[src/rtl/sd_dat_rx_ctrl.sv]
// sd_dat_rx_ctrl: receive sequencer for one SD DAT line (DAT0, 1-bit mode).
// Waits for the card start bit, frames the block into 32-bit MSB-first
// words, consumes the 16-bit CRC, checks the end bit and reports done.
// Optional CRC16-CCITT check over the data bits: define SD_DAT_CRC_CHECK_EN.
module sd_dat_rx_ctrl #(
    parameter int BLK_W = 10,
    parameter int TO_W  = 16
) (
    input  logic             clk,
    input  logic             reset,
    input  logic             start,
    input  logic             abort,
    input  logic [BLK_W-1:0] blocksize,
    input  logic [TO_W-1:0]  timeout,
    input  logic             dat_in,
    output logic [31:0]      word_out,
    output logic             word_valid,
    output logic             busy,
    output logic             done,
    output logic             crc_err,
    output logic             end_err,
    output logic             timeout_err
);

    typedef enum logic [2:0] {IDLE, WAIT_START, DATA, CRC, END, DONE} state_t;

    localparam logic [BLK_W-3:0] WORD_ONE = {{(BLK_W-3){1'b0}}, 1'b1};

    state_t           state, state_nxt;
    logic             accept;
    logic             last_word;
    logic [BLK_W-3:0] nwords_in;
    logic [BLK_W-3:0] nwords;
    logic [BLK_W-3:0] wcnt;
    logic [TO_W-1:0]  tcnt;
    logic [4:0]       bitcnt;
    logic [30:0]      shreg;
    logic             unused_bs_lsbs;

    // Request decode: block length in words, zero-length treated as one word.
    always_comb begin
        accept         = (state == IDLE) && start && !abort;
        unused_bs_lsbs = ^blocksize[1:0];
        nwords_in      = blocksize[BLK_W-1:2];
        if (nwords_in == '0)
            nwords_in = WORD_ONE;
        last_word      = (wcnt == (nwords - WORD_ONE));
    end

    // State register.
    always_ff @(posedge clk) begin
        if (reset)
            state <= IDLE;
        else
            state <= state_nxt;
    end

    // Next-state logic and state-decoded status outputs.
    always_comb begin
        state_nxt = state;
        busy      = (state != IDLE);
        done      = (state == DONE);
        case (state)
            IDLE:       if (start) state_nxt = WAIT_START;
            WAIT_START: begin
                if (!dat_in)
                    state_nxt = DATA;
                else if (tcnt == '0)
                    state_nxt = DONE;
            end
            DATA:       if (bitcnt == 5'd31 && last_word) state_nxt = CRC;
            CRC:        if (bitcnt[3:0] == 4'd15) state_nxt = END;
            END:        state_nxt = DONE;
            DONE:       state_nxt = IDLE;
            default:    state_nxt = IDLE;
        endcase
        if (abort)
            state_nxt = IDLE;
    end

    // Datapath: counters, word shifter, end-bit and timeout flags.
    always_ff @(posedge clk) begin
        if (reset) begin
            nwords      <= '0;
            wcnt        <= '0;
            tcnt        <= '0;
            bitcnt      <= '0;
            shreg       <= '0;
            word_out    <= '0;
            word_valid  <= 1'b0;
            end_err     <= 1'b0;
            timeout_err <= 1'b0;
        end else begin
            word_valid <= 1'b0;
            case (state)
                IDLE: begin
                    if (accept) begin
                        nwords      <= nwords_in;
                        tcnt        <= timeout;
                        wcnt        <= '0;
                        bitcnt      <= '0;
                        end_err     <= 1'b0;
                        timeout_err <= 1'b0;
                    end
                end
                WAIT_START: begin
                    if (dat_in) begin
                        if (tcnt != '0)
                            tcnt <= tcnt - 1'b1;
                        else if (!abort)
                            timeout_err <= 1'b1;
                    end
                end
                DATA: begin
                    shreg  <= {shreg[29:0], dat_in};
                    bitcnt <= bitcnt + 5'd1;
                    if (bitcnt == 5'd31) begin
                        wcnt <= wcnt + WORD_ONE;
                        if (!abort) begin
                            word_out   <= {shreg, dat_in};
                            word_valid <= 1'b1;
                        end
                    end
                end
                CRC: begin
                    bitcnt <= bitcnt + 5'd1;
                end
                END: begin
                    if (!abort && !dat_in)
                        end_err <= 1'b1;
                end
                default: ;
            endcase
        end
    end

`ifdef SD_DAT_CRC_CHECK_EN
    logic [15:0] crc_calc;
    logic [15:0] crc_rx;

    // CRC16-CCITT over data bits; comparison registered on leaving END so
    // crc_err is already valid during the done cycle.
    always_ff @(posedge clk) begin
        if (reset) begin
            crc_calc <= '0;
            crc_rx   <= '0;
            crc_err  <= 1'b0;
        end else begin
            case (state)
                IDLE: begin
                    if (accept) begin
                        crc_calc <= '0;
                        crc_err  <= 1'b0;
                    end
                end
                DATA: begin
                    crc_calc <= {crc_calc[14:0], 1'b0} ^
                                ({16{crc_calc[15] ^ dat_in}} & 16'h1021);
                end
                CRC: begin
                    crc_rx <= {crc_rx[14:0], dat_in};
                end
                END: begin
                    if (!abort)
                        crc_err <= (crc_calc != crc_rx);
                end
                default: ;
            endcase
        end
    end
`else
    // CRC field is consumed for timing only; no check is made.
    always_comb crc_err = 1'b0;
`endif

endmodule
[config.mk]
export PLATFORM = ihp-sg13g2
export DESIGN_NAME = sd_dat_rx_ctrl
export DESIGN_NICKNAME = d
export VERILOG_FILES = /design/src/rtl/sd_dat_rx_ctrl.sv
export SDC_FILE = /design/constraint.sdc
export NUM_CORES = 1
export LEC_CHECK = 0
export BUFFER_PORTS_ARGS = -buffer_cell sg13g2_buf_2
export CAP_MARGIN = 10
export CORE_ASPECT_RATIO = 0.5
export CORE_MARGIN = 35
export CORE_UTILIZATION = 50
export DETAILED_ROUTE_END_ITERATION = 8
export GPL_ROUTABILITY_DRIVEN = 0
export PLACE_DENSITY = 0.72
export SETUP_SLACK_MARGIN = 0.15
export SLEW_MARGIN = 20
export SYNTH_ARGS = -nofsm -noshare
export SYNTH_HDL_FRONTEND = slang
export SYNTH_SLANG_ARGS = --single-unit
[constraint.sdc]
create_clock -name clk -period 3.6 [get_ports clk]
set_input_delay 0.18 -clock clk [delete_from_list [all_inputs] [get_ports clk]]
set_output_delay 0.18 -clock clk [all_outputs]
set_load 0.02 [all_outputs]
Yosys cells after proc, flatten, opt, wreduce, memory -nomap -nowiden. Index checks and enable logic that the tools add are counted. Widths: inputs -> output; s select.

Bits in registers: 106. Input bits: 31. Output and inout port bits: 38. Word-level logic and storage cells: 86.

Add/sub/neg operators: 4. Eq/ne operators: 19. Multiplexer cells: 24. Bitwise gates (word level): 3. Reductions and logical operators: 26.

Operator list (count): $mux 16 (3); $pmux 16 s2 (1); $mux 8 (3); $ne 2x2->1 const B (10); $logic_not 16->1 (1); $pmux 8 s2 (1); $reduce_bool 16->1 (1); $sub 16x1->16 const B (1); $mux 3 (5); $pmux 3 s5 (1); $pmux 5 s2 (1); $reduce_and 3->1 (3); $add 8x1->8 const B (1); $eq 8x8->1 (1); $logic_not 8->1 (1); $reduce_and 4->1 (2); $reduce_bool 2->1 (4); $sub 8x1->8 const B (1); $eq 3x2->1 const B (2); $eq 3x3->1 const B (2); $mux 1 (6); $add 5x1->5 const B (1); $eq 5x5->1 const B (1); $mux 5 (1); 13 further kinds (22).

Logic depth before layout (Yosys ltp). Gate-level depths: netlist of run 1.

Depth after elaboration: 5. Gate-level depth with buffers: 9. Gate-level depth less buffers: 5.

Worst setup path after synthesis of run 1. Ideal clock, no wire load.

Path kind: register to register. From: reg tcnt[0]. To: reg tcnt[10]. Library setup time: 0.126 ns. Arrival: 1.201 ns. Required time: 3.474 ns. Slack: 2.273 ns. Stages on the path, launching flop included: 9. Buffers on the path: 3. Clock period less this slack: 1.327 ns. Path through: dfrbpq_1 or4_1 buf_4 nor4_2 a22oi_1 buf_4 buf_16 a21o_1 a21oi_2.

Cells in the longest elaborated chain, start to end: 4. Elaborated cells between the ends (all ways): 7. Classes of those cells: add/sub: 1; eq/ne: 1; mux: 3; reduce/logical: 2.

RTL lines: start: declaration (line 35) `logic [TO_W-1:0] tcnt;`; start signal: assignment (line 99) `tcnt <= timeout;`; start signal: assignment (line 109) `tcnt <= tcnt - 1'b1;`; $sub 16x1->16 (line 109); $mux 16 (line 108) `if (tcnt != '0)`; $mux 16 (line 107) `if (dat_in) begin`; $pmux 16 s2 (line 95) `case (state)`.

Several ways; a longest one is shown, not always the timed one. The select of a mux whose other input is x is not followed. A chain may end at the register's enable or synchronous reset.

Final worst setup path of run 1.
From: reg state[2]. To: reg tcnt[0].

Cells in the longest elaborated chain, start to end: 5. Elaborated cells between the ends (all ways): 10. Classes of those cells: eq/ne: 4; mux: 1; reduce/logical: 5.

RTL lines: start: declaration (line 29) `state_t state, state_nxt;`; start signal: assignment (line 55) `state <= state_nxt;`; $logic_not 3->1 (line 42, 95); $logic_and 1x1->1 (2 in a row) (line 42) `accept = (state == IDLE) && start && !abort;`; $ne 2x2->1 (no line); $reduce_and 4->1 (no line).

Several ways; a longest one is shown, not always the timed one.

==> results.sh, run 1 <==
export IMPL_outcome="finished with violations"
export IMPL_failed_checks="fanout limit"
export IMPL_cts_made_buffers=17
export IMPL_slew_at_the_pin_closest_to_its_max_slew_limit_ps=585
export IMPL_layout_drive_gt1_share=0.108
export IMPL_post_dp_hpwl_mm=14.4
export IMPL_fp_dieH_um=170
export IMPL_design_core_area_um2=18900
export IMPL_yosysWarnings=1
export IMPL_worst_path_max_fanout=8
export IMPL_signed_area_change_from_the_synthesized_netlist_to_the_final_layout_pct=20.2
export IMPL_final_cell_area_um2=12100
export IMPL_number_of_maximum_capacitance_constraint_violations=0
export IMPL_metal3_wirelength_mm=7.73
export IMPL_layout_cells_most_common="nand2_1"
export IMPL_place_port_buffers=65
export IMPL_maximum_number_of_pins_on_one_net_before_global_route_repair=17
export IMPL_route_vias_total=4611
export IMPL_grt_setup_unrepaired="false"
export IMPL_min_from="blocksize[9]"
export IMPL_dr_wl_metal4_um=291
export IMPL_post_synth_cell_area_avg_um2=15.5
export IMPL_synthCells=647
export IMPL_final_setup_skew_ps=10.4
export IMPL_placed_area_um2=11300
export IMPL_worst_r2r_startpoint="state[2]$_SDFFE_PP0P_"
export IMPL_total_leakage_power_nw=480
export IMPL_grt_use_total=0.0535
export IMPL_detail_route_vias_per_cell=5.49
export IMPL_num_io_pins=69
export IMPL_power_total_mw=2.85
export IMPL_grt_overflow_total=0
export IMPL_die_area_um2=46100
export IMPL_synth_seq_cells=106
export IMPL_area_share_of_xor_xnor_cells_in_the_synthesized_design=0.0188
export IMPL_syn_cell_area_um2=10100
export IMPL_achievable_frequency_mhz=490
export IMPL_initial_utilization=0.532
export IMPL_yosys_most_used_dff="dfrbpq_1"
export IMPL_detail_route_drc_violations=0
export IMPL_initial_antenna_violation_count=0
export IMPL_synth_simple_gate_area_frac=0.239
export IMPL_timing_critical_path_mode_cell="buf_1"
export IMPL_cts_reportedPaths_clkPinSlew_ps=30
export IMPL_synth_cell_type_count=36
export IMPL_layout_nets=867
export IMPL_post_cts_resized=0
export IMPL_tap_cell_count=0
export IMPL_cts_buffer_depth=2
export IMPL_critical_path_slowest_cell="a22oi_1"
export IMPL_cts_sink_count=106
export IMPL_crit_path_cell_trace="buf_1, nor3_2, nand3b_1, a22oi_1, buf_1, buf_1, o21ai_1, a221oi_1"
export IMPL_clock_latency_ps=300
export IMPL_cts_setup_buffers=0
export IMPL_path_class_of_the_lowest_slack_min_delay_path="in -> reg"
export IMPL_min_period_over_period=0.567
export IMPL_synthMuxAreaShare=0.0126
export IMPL_drt_pass1_iterations=4
export IMPL_num_fill_cells=995
export IMPL_largest_family_of_logic_cells_by_synthesized_area="simple AND/OR/NAND/NOR gates"
export IMPL_worst_slew_margin_rel=0.767
export IMPL_tritoncts="done"
export IMPL_cell_rows=25
export IMPL_ctsRootBufferMaster="buf_8"
export IMPL_drt_first_iter_violations=228
export IMPL_setup_violations_final=0
export IMPL_die_width_um=271
export IMPL_holdBufCountCts=0
export IMPL_fanout_violations=1
export IMPL_wl_metal2_mm=10.5
export IMPL_timing_hold_ws_ps=59.7
export IMPL_ctsHtreeMaxLevel=4
export IMPL_pre_cts_ws_ps=1610
export IMPL_timing_worst_setup_path_type="reg -> reg"
export IMPL_endpoint_kind="flop"
export IMPL_num_antenna_cells=0
export IMPL_report_final_slew_viol_count=0
export IMPL_wl_per_cell_um=22.0
export IMPL_critical_path_required_ps=3750
export IMPL_wire_length_of_the_first_global_routing_pass_mm=29.5
export IMPL_worst_ir_drop_vdd_uv=3530
export IMPL_crit_arrival_ps=2200
export IMPL_power_per_cell_area_nw_per_um2=236
export IMPL_critPathLaunch="state[2]$_SDFFE_PP0P_"
export IMPL_critical_path_source_type="flop"
export IMPL_setup_total_negative_slack_ps=0
export IMPL_final_cell_mix="158 x nand2_1, 106 x dfrbpq_1, 106 x tiehi"
export IMPL_critPathMaxStageDelay_ps=320
export IMPL_post_route_min_period_ps=2040
export IMPL_post_route_worst_setup_slack_ps=1560
export IMPL_routed_wirelength_mm=18.5
export IMPL_synth_compound_gate_area_share=0.151
export IMPL_hold_violations=0
export IMPL_yosysSeqAreaShare=0.516
export IMPL_grt_pass1_vias=4771
export IMPL_drtAntennaViolNets=0
[cell families (layout without fill, tap and decap cells)]
logic type / Yosys count / in the layout
AND/OR/NAND/NOR: 288 / 288
AO/OA/AOI/OAI: 155 / 155
multiplexers: 7 / 7
buffers and inverters: 76 / 164
flip-flops: 106 / 106
other: 2 / 107
XOR/XNOR: 13 / 13
[stage by stage]
step | util | instances
finish | 0.639 | 840
global route | 0.639 | 840
detailed placement | 0.598 | 817
CTS | 0.639 | 840
floorplan | - | 752
global placement | 0.598 | 817
[layout make-up]
| type | instances | area [um^2] | area share |
|---|---|---|---|
| clock buffer | 17 | 749 | 0.0620 |
| clock inverter | 6 | 32.7 | 0.00270 |
| sequential | 106 | 5190 | 0.429 |
| multi-input combinational | 463 | 4250 | 0.351 |
| inverter | 24 | 131 | 0.0108 |
| timing repair buffer | 117 | 967 | 0.0800 |
| tie | 107 | 777 | 0.0642 |
[Yosys cell counts (5+ instances only)]
master	count	area, um^2
a21o_1	12	152
a21oi_1	101	916
a21oi_2	5	72.6
a221oi_1	7	102
and2_1	15	136
and3_1	5	63.5
buf_1	34	247
buf_2	13	118
dfrbpq_1	106	5190
inv_1	24	131
mux2_1	7	127
nand2_1	158	1150
nand2b_1	13	118
nand3_1	7	63.5
nand4_1	9	98.0
nor2_1	34	247
nor2b_1	6	54.4
nor3_1	11	99.8
nor4_1	6	65.3
o21ai_1	27	245
or2_1	6	54.4
or4_1	5	72.6
xnor2_1	9	131
[final timing paths]
check,to,slack (ps),cells past startpoint
hold / removal,nwords[7]$_SDFFE_PP0P_,60,3
setup reg to reg,tcnt[0]$_SDFFE_PP0P_,1560,8
hold reg to reg,timeout_err$_SDFFE_PP0P_,290,2
setup / recovery,tcnt[0]$_SDFFE_PP0P_,1560,8
[worst max-delay path: cells and delay by family, from the launching register on]
kind	cells	cell delay, ps
and+or+nand+nor	2	550
DFF	1	230
AOI/OAI and AO/OA	3	560
buffers and inverters	3	580
[registers in the layout, indices dropped and copies added, names as in the netlist]
register,flops
end_err,1
nwords,8
shreg,31
word_out,32
wcnt,8
bitcnt,5
tcnt,16
state,3
word_valid,1
timeout_err,1
[report_power, final]
part	switching, mW	internal, mW
Combinational	0.126	0.0751
Clock	0.343	0.670
Sequential	0.0128	1.62
[routing by layer]
layer   GRT usage  part of all wire
Metal2      0.137              0.57
Metal3     0.0829              0.42
Metal4          0             0.016
Metal5          0                 0
Power figures use the tool's default switching activity.
==> run 2, diff against run 1 <==
--- a/config.mk
+++ b/config.mk
@@ -5,6 +5,7 @@
 export SDC_FILE = /design/constraint.sdc
 export NUM_CORES = 1
 export LEC_CHECK = 0
+export ABC_AREA = 1
 export BUFFER_PORTS_ARGS = -buffer_cell sg13g2_buf_2
 export CAP_MARGIN = 10
 export CORE_ASPECT_RATIO = 0.5
==> constraint.sdc (replaced) <==
create_clock -name clk -period 2 [get_ports clk]
set_input_delay 0.1 -clock clk [delete_from_list [all_inputs] [get_ports clk]]
set_output_delay 0.1 -clock clk [all_outputs]
set_load 0.02 [all_outputs]
==> run 2 against run 1 <==
Effect of this change:
- the run still ends with fanout limit unresolved
- critical path type unchanged
- largest cell class unchanged
- clock skew fell by 4.3 ps
- highest routed layer unchanged
- sequential power is 87% higher
- global-route usage shrank 0.30 points
- core utilization rose by 3.8 points
- count of clock-buffer cells in the layout is the same
==> results.sh, run 2 <==
export IMPL_outcome="finished with violations"
export IMPL_failed_checks="fanout limit"
export IMPL_die_area_um2=44200
export IMPL_cts_sink_count=106
export IMPL_detail_route_vias_per_cell=5.04
export IMPL_synthTopCellsByArea="dfrbpq_1 55%, a21oi_1 8.7%, o21ai_1 8.6%"
export IMPL_num_io_pins=69
export IMPL_wl_per_cell_um=20.4
export IMPL_post_synth_cell_area_avg_um2=15.6
export IMPL_grt_use_total=0.0505
export IMPL_placed_area_um2=10900
export IMPL_drt_pass1_iterations=6
export IMPL_post_dp_hpwl_mm=13.2
export IMPL_timing_worst_setup_path_type="reg -> reg"
export IMPL_ctsRootBufferMaster="buf_8"
export IMPL_critical_path_slowest_cell="dfrbpq_2"
export IMPL_grt_setup_unrepaired="true"
export IMPL_yosysSeqAreaShare=0.550
export IMPL_critical_path_required_ps=2180
export IMPL_detail_route_drc_violations=0
export IMPL_initial_antenna_violation_count=0
export IMPL_place_detailed_instances=792
export IMPL_synth_top_cell_area_share=0.550
export IMPL_num_fill_cells=889
export IMPL_grt_pass1_vias=4356
export IMPL_route_vias_total=4189
export IMPL_wire_length_of_the_first_global_routing_pass_mm=26.7
export IMPL_synth_top_cells_by_count="106 x dfrbpq_1, 96 x inv_1, 91 x a21oi_1, 89 x o21ai_1, 42 x nor2_1"
export IMPL_largest_register_ffs=32
export IMPL_tap_cell_count=0
export IMPL_setup_violations_final=0
export IMPL_critPathMaxStageDelay_ps=200
export IMPL_register_ranked_first_by_flip_flop_count="word_out"
export IMPL_min_period_over_period=0.880
export IMPL_power_per_cell_area_nw_per_um2=448
export IMPL_worst_ir_drop_vdd_uv=10600
export IMPL_achievable_frequency_mhz=568
export IMPL_layout_nets=858
export IMPL_num_antenna_cells=0
export IMPL_critical_path_source_type="flop"
export IMPL_endpoint_kind="flop"
export IMPL_die_width_um=264
export IMPL_layout_drive_gt1_share=0.160
export IMPL_hold_violations=0
export IMPL_total_leakage_power_nw=419
export IMPL_final_setup_skew_ps=6.09
export IMPL_design_core_area_um2=17600
export IMPL_worst_slew_margin_rel=0.900
export IMPL_cts_buffer_depth=2
export IMPL_crit_arrival_ps=1940
export IMPL_final_cells=831
export IMPL_place_port_buffers=65
export IMPL_post_route_min_period_ps=1760
export IMPL_initial_utilization=0.537
export IMPL_fanout_violations=1
export IMPL_synth_seq_cells=106
export IMPL_grt_overflow_total=0
export IMPL_ctsHtreeMaxLevel=4
export IMPL_cell_rows=24
export IMPL_layout_cells_most_common="tiehi"
export IMPL_crit_path_cell_trace="nor2_2, nand4_1, nor3_2, nand3_1, nor3_2, nand3_1, nor3_2, nand3_1, nand2_2, buf_1, nand2_2, nor2b_2, nor2b_2"
export IMPL_post_synth_top_count_cell="dfrbpq_1"
export IMPL_synth_cell_type_count=30
export IMPL_synthCells=605
export IMPL_drt_first_iter_violations=169
export IMPL_worst_path_max_fanout=7
export IMPL_maximum_number_of_pins_on_one_net_before_global_route_repair=17
export IMPL_final_cell_mix="106 x tiehi, 104 x dfrbpq_1, 100 x inv_1"
export IMPL_fp_dieH_um=167
export IMPL_number_of_maximum_capacitance_constraint_violations=0
export IMPL_cts_made_buffers=17
export IMPL_rrSetupSlack_ps=240
export IMPL_tritoncts="done"
export IMPL_path_class_of_the_lowest_slack_min_delay_path="in -> reg"
export IMPL_report_final_slew_viol_count=0
export IMPL_yosys_most_used_dff="dfrbpq_1"
export IMPL_syn_cell_area_um2=9440
export IMPL_signed_area_change_from_the_synthesized_netlist_to_the_final_layout_pct=26.2
export IMPL_setup_total_negative_slack_ps=0
export IMPL_yosysWarnings=1
export IMPL_largest_area_contributor_in_the_netlist="dfrbpq_1"
export IMPL_routed_wirelength_mm=17.0
export IMPL_cts_reportedPaths_clkPinSlew_ps=30
export IMPL_clock_latency_ps=300
export IMPL_drtAntennaViolNets=0
export IMPL_largest_registers="word_out: 32 flops, shreg: 31 flops, tcnt: 16 flops"
export IMPL_final_cell_area_um2=11900
export IMPL_slew_at_the_pin_closest_to_its_max_slew_limit_ps=250
[run 2: changes by cell type after synthesis, moves of 10 or more]
| cell | change |
|---|---|
| a21o_1 | -12 |
| a21oi_1 | -10 |
| and2_1 | -14 |
| buf_2 | -13 |
| inv_1 | +72 |
| nand2_1 | -121 |
| nand2b_1 | -10 |
| nand3_1 | +16 |
| nor2_2 | +10 |
| o21ai_1 | +62 |
[run 2: logic make-up (layout without fill, tap and decap cells)]
group,count (synthesis),after routing,share of synthesized area
AO/OA/AOI/OAI,194,194,0.194
AND/OR/NAND/NOR,160,160,0.146
buffers and inverters,130,251,0.0890
flip-flops,106,106,0.550
XOR/XNOR,13,13,0.0200
other,2,107,0.00154
[run 2: final timing paths]
check,depth (start not counted),startpoint,endpoint
max reg2reg,13,tcnt[0]$_SDFFE_PP0P_,tcnt[15]$_SDFFE_PP0P_
max,13,tcnt[0]$_SDFFE_PP0P_,tcnt[15]$_SDFFE_PP0P_
min,3,blocksize[5],nwords[3]$_SDFFE_PP0P_
min reg2reg,2,word_out[26]$_SDFFE_PP0P_,word_out[26]$_SDFFE_PP0P_
[run 2: metrics by stage]
| stage | util | power [mW] | hold slack [ps] | setup slack [ps] |
|---|---|---|---|---|
| CTS | 0.667 | 5.34 | 3.71 | 158 |
| global placement | 0.617 | 3.48 | 274 | 120 |
| detailed placement | 0.617 | 3.50 | 279 | 55.2 |
| global route | 0.677 | 5.52 | 0.390 | 100 |
| floorplan | - | 3.40 | 200 | 275 |
| finish | 0.677 | 5.34 | 18.8 | 240 |
[run 2: layout make-up]
type / count / area [um^2] / area share
clock inverters: 6 / 32.7 / 0.00274
flip-flops and latches: 106 / 5200 / 0.436
clock buffers: 17 / 749 / 0.0629
repair buffers: 131 / 1180 / 0.0993
tie cells: 107 / 777 / 0.0652
multi-input cells: 367 / 3440 / 0.289
inverters: 97 / 537 / 0.0451
[run 2: where the power goes]
group          switching, mW  internal [mW]
registers             0.0478           3.00
clock network          0.602           1.21
logic                  0.291          0.193
[run 2: metal layers]
metal | part of all wire | up-vias | global-route usage | wire length [um]
Metal1 | - | 2404 | - | -
Metal2 | 0.58 | 1746 | 0.129 | 9940
Metal3 | 0.41 | 39 | 0.0779 | 6910
Metal4 | 0.0084 | 0 | 0 | 142
Metal5 | 0 | - | 0 | 0
[run 2: repair_timing]
action                     4_1_cts  5_1_grt
hold buffers                     4        0
setup buffers                    2       10
setup endpoints to repair       16       22
gates resized for setup          3       23
hold endpoints to repair         4        0
pin swaps                        2        9
[run 2: critical path: cells and delay by family, from the launching register on]
family	cells	cell delay, ps
and+or+nand+nor	12	1320
buffers and inverters	1	110
DFF	1	200
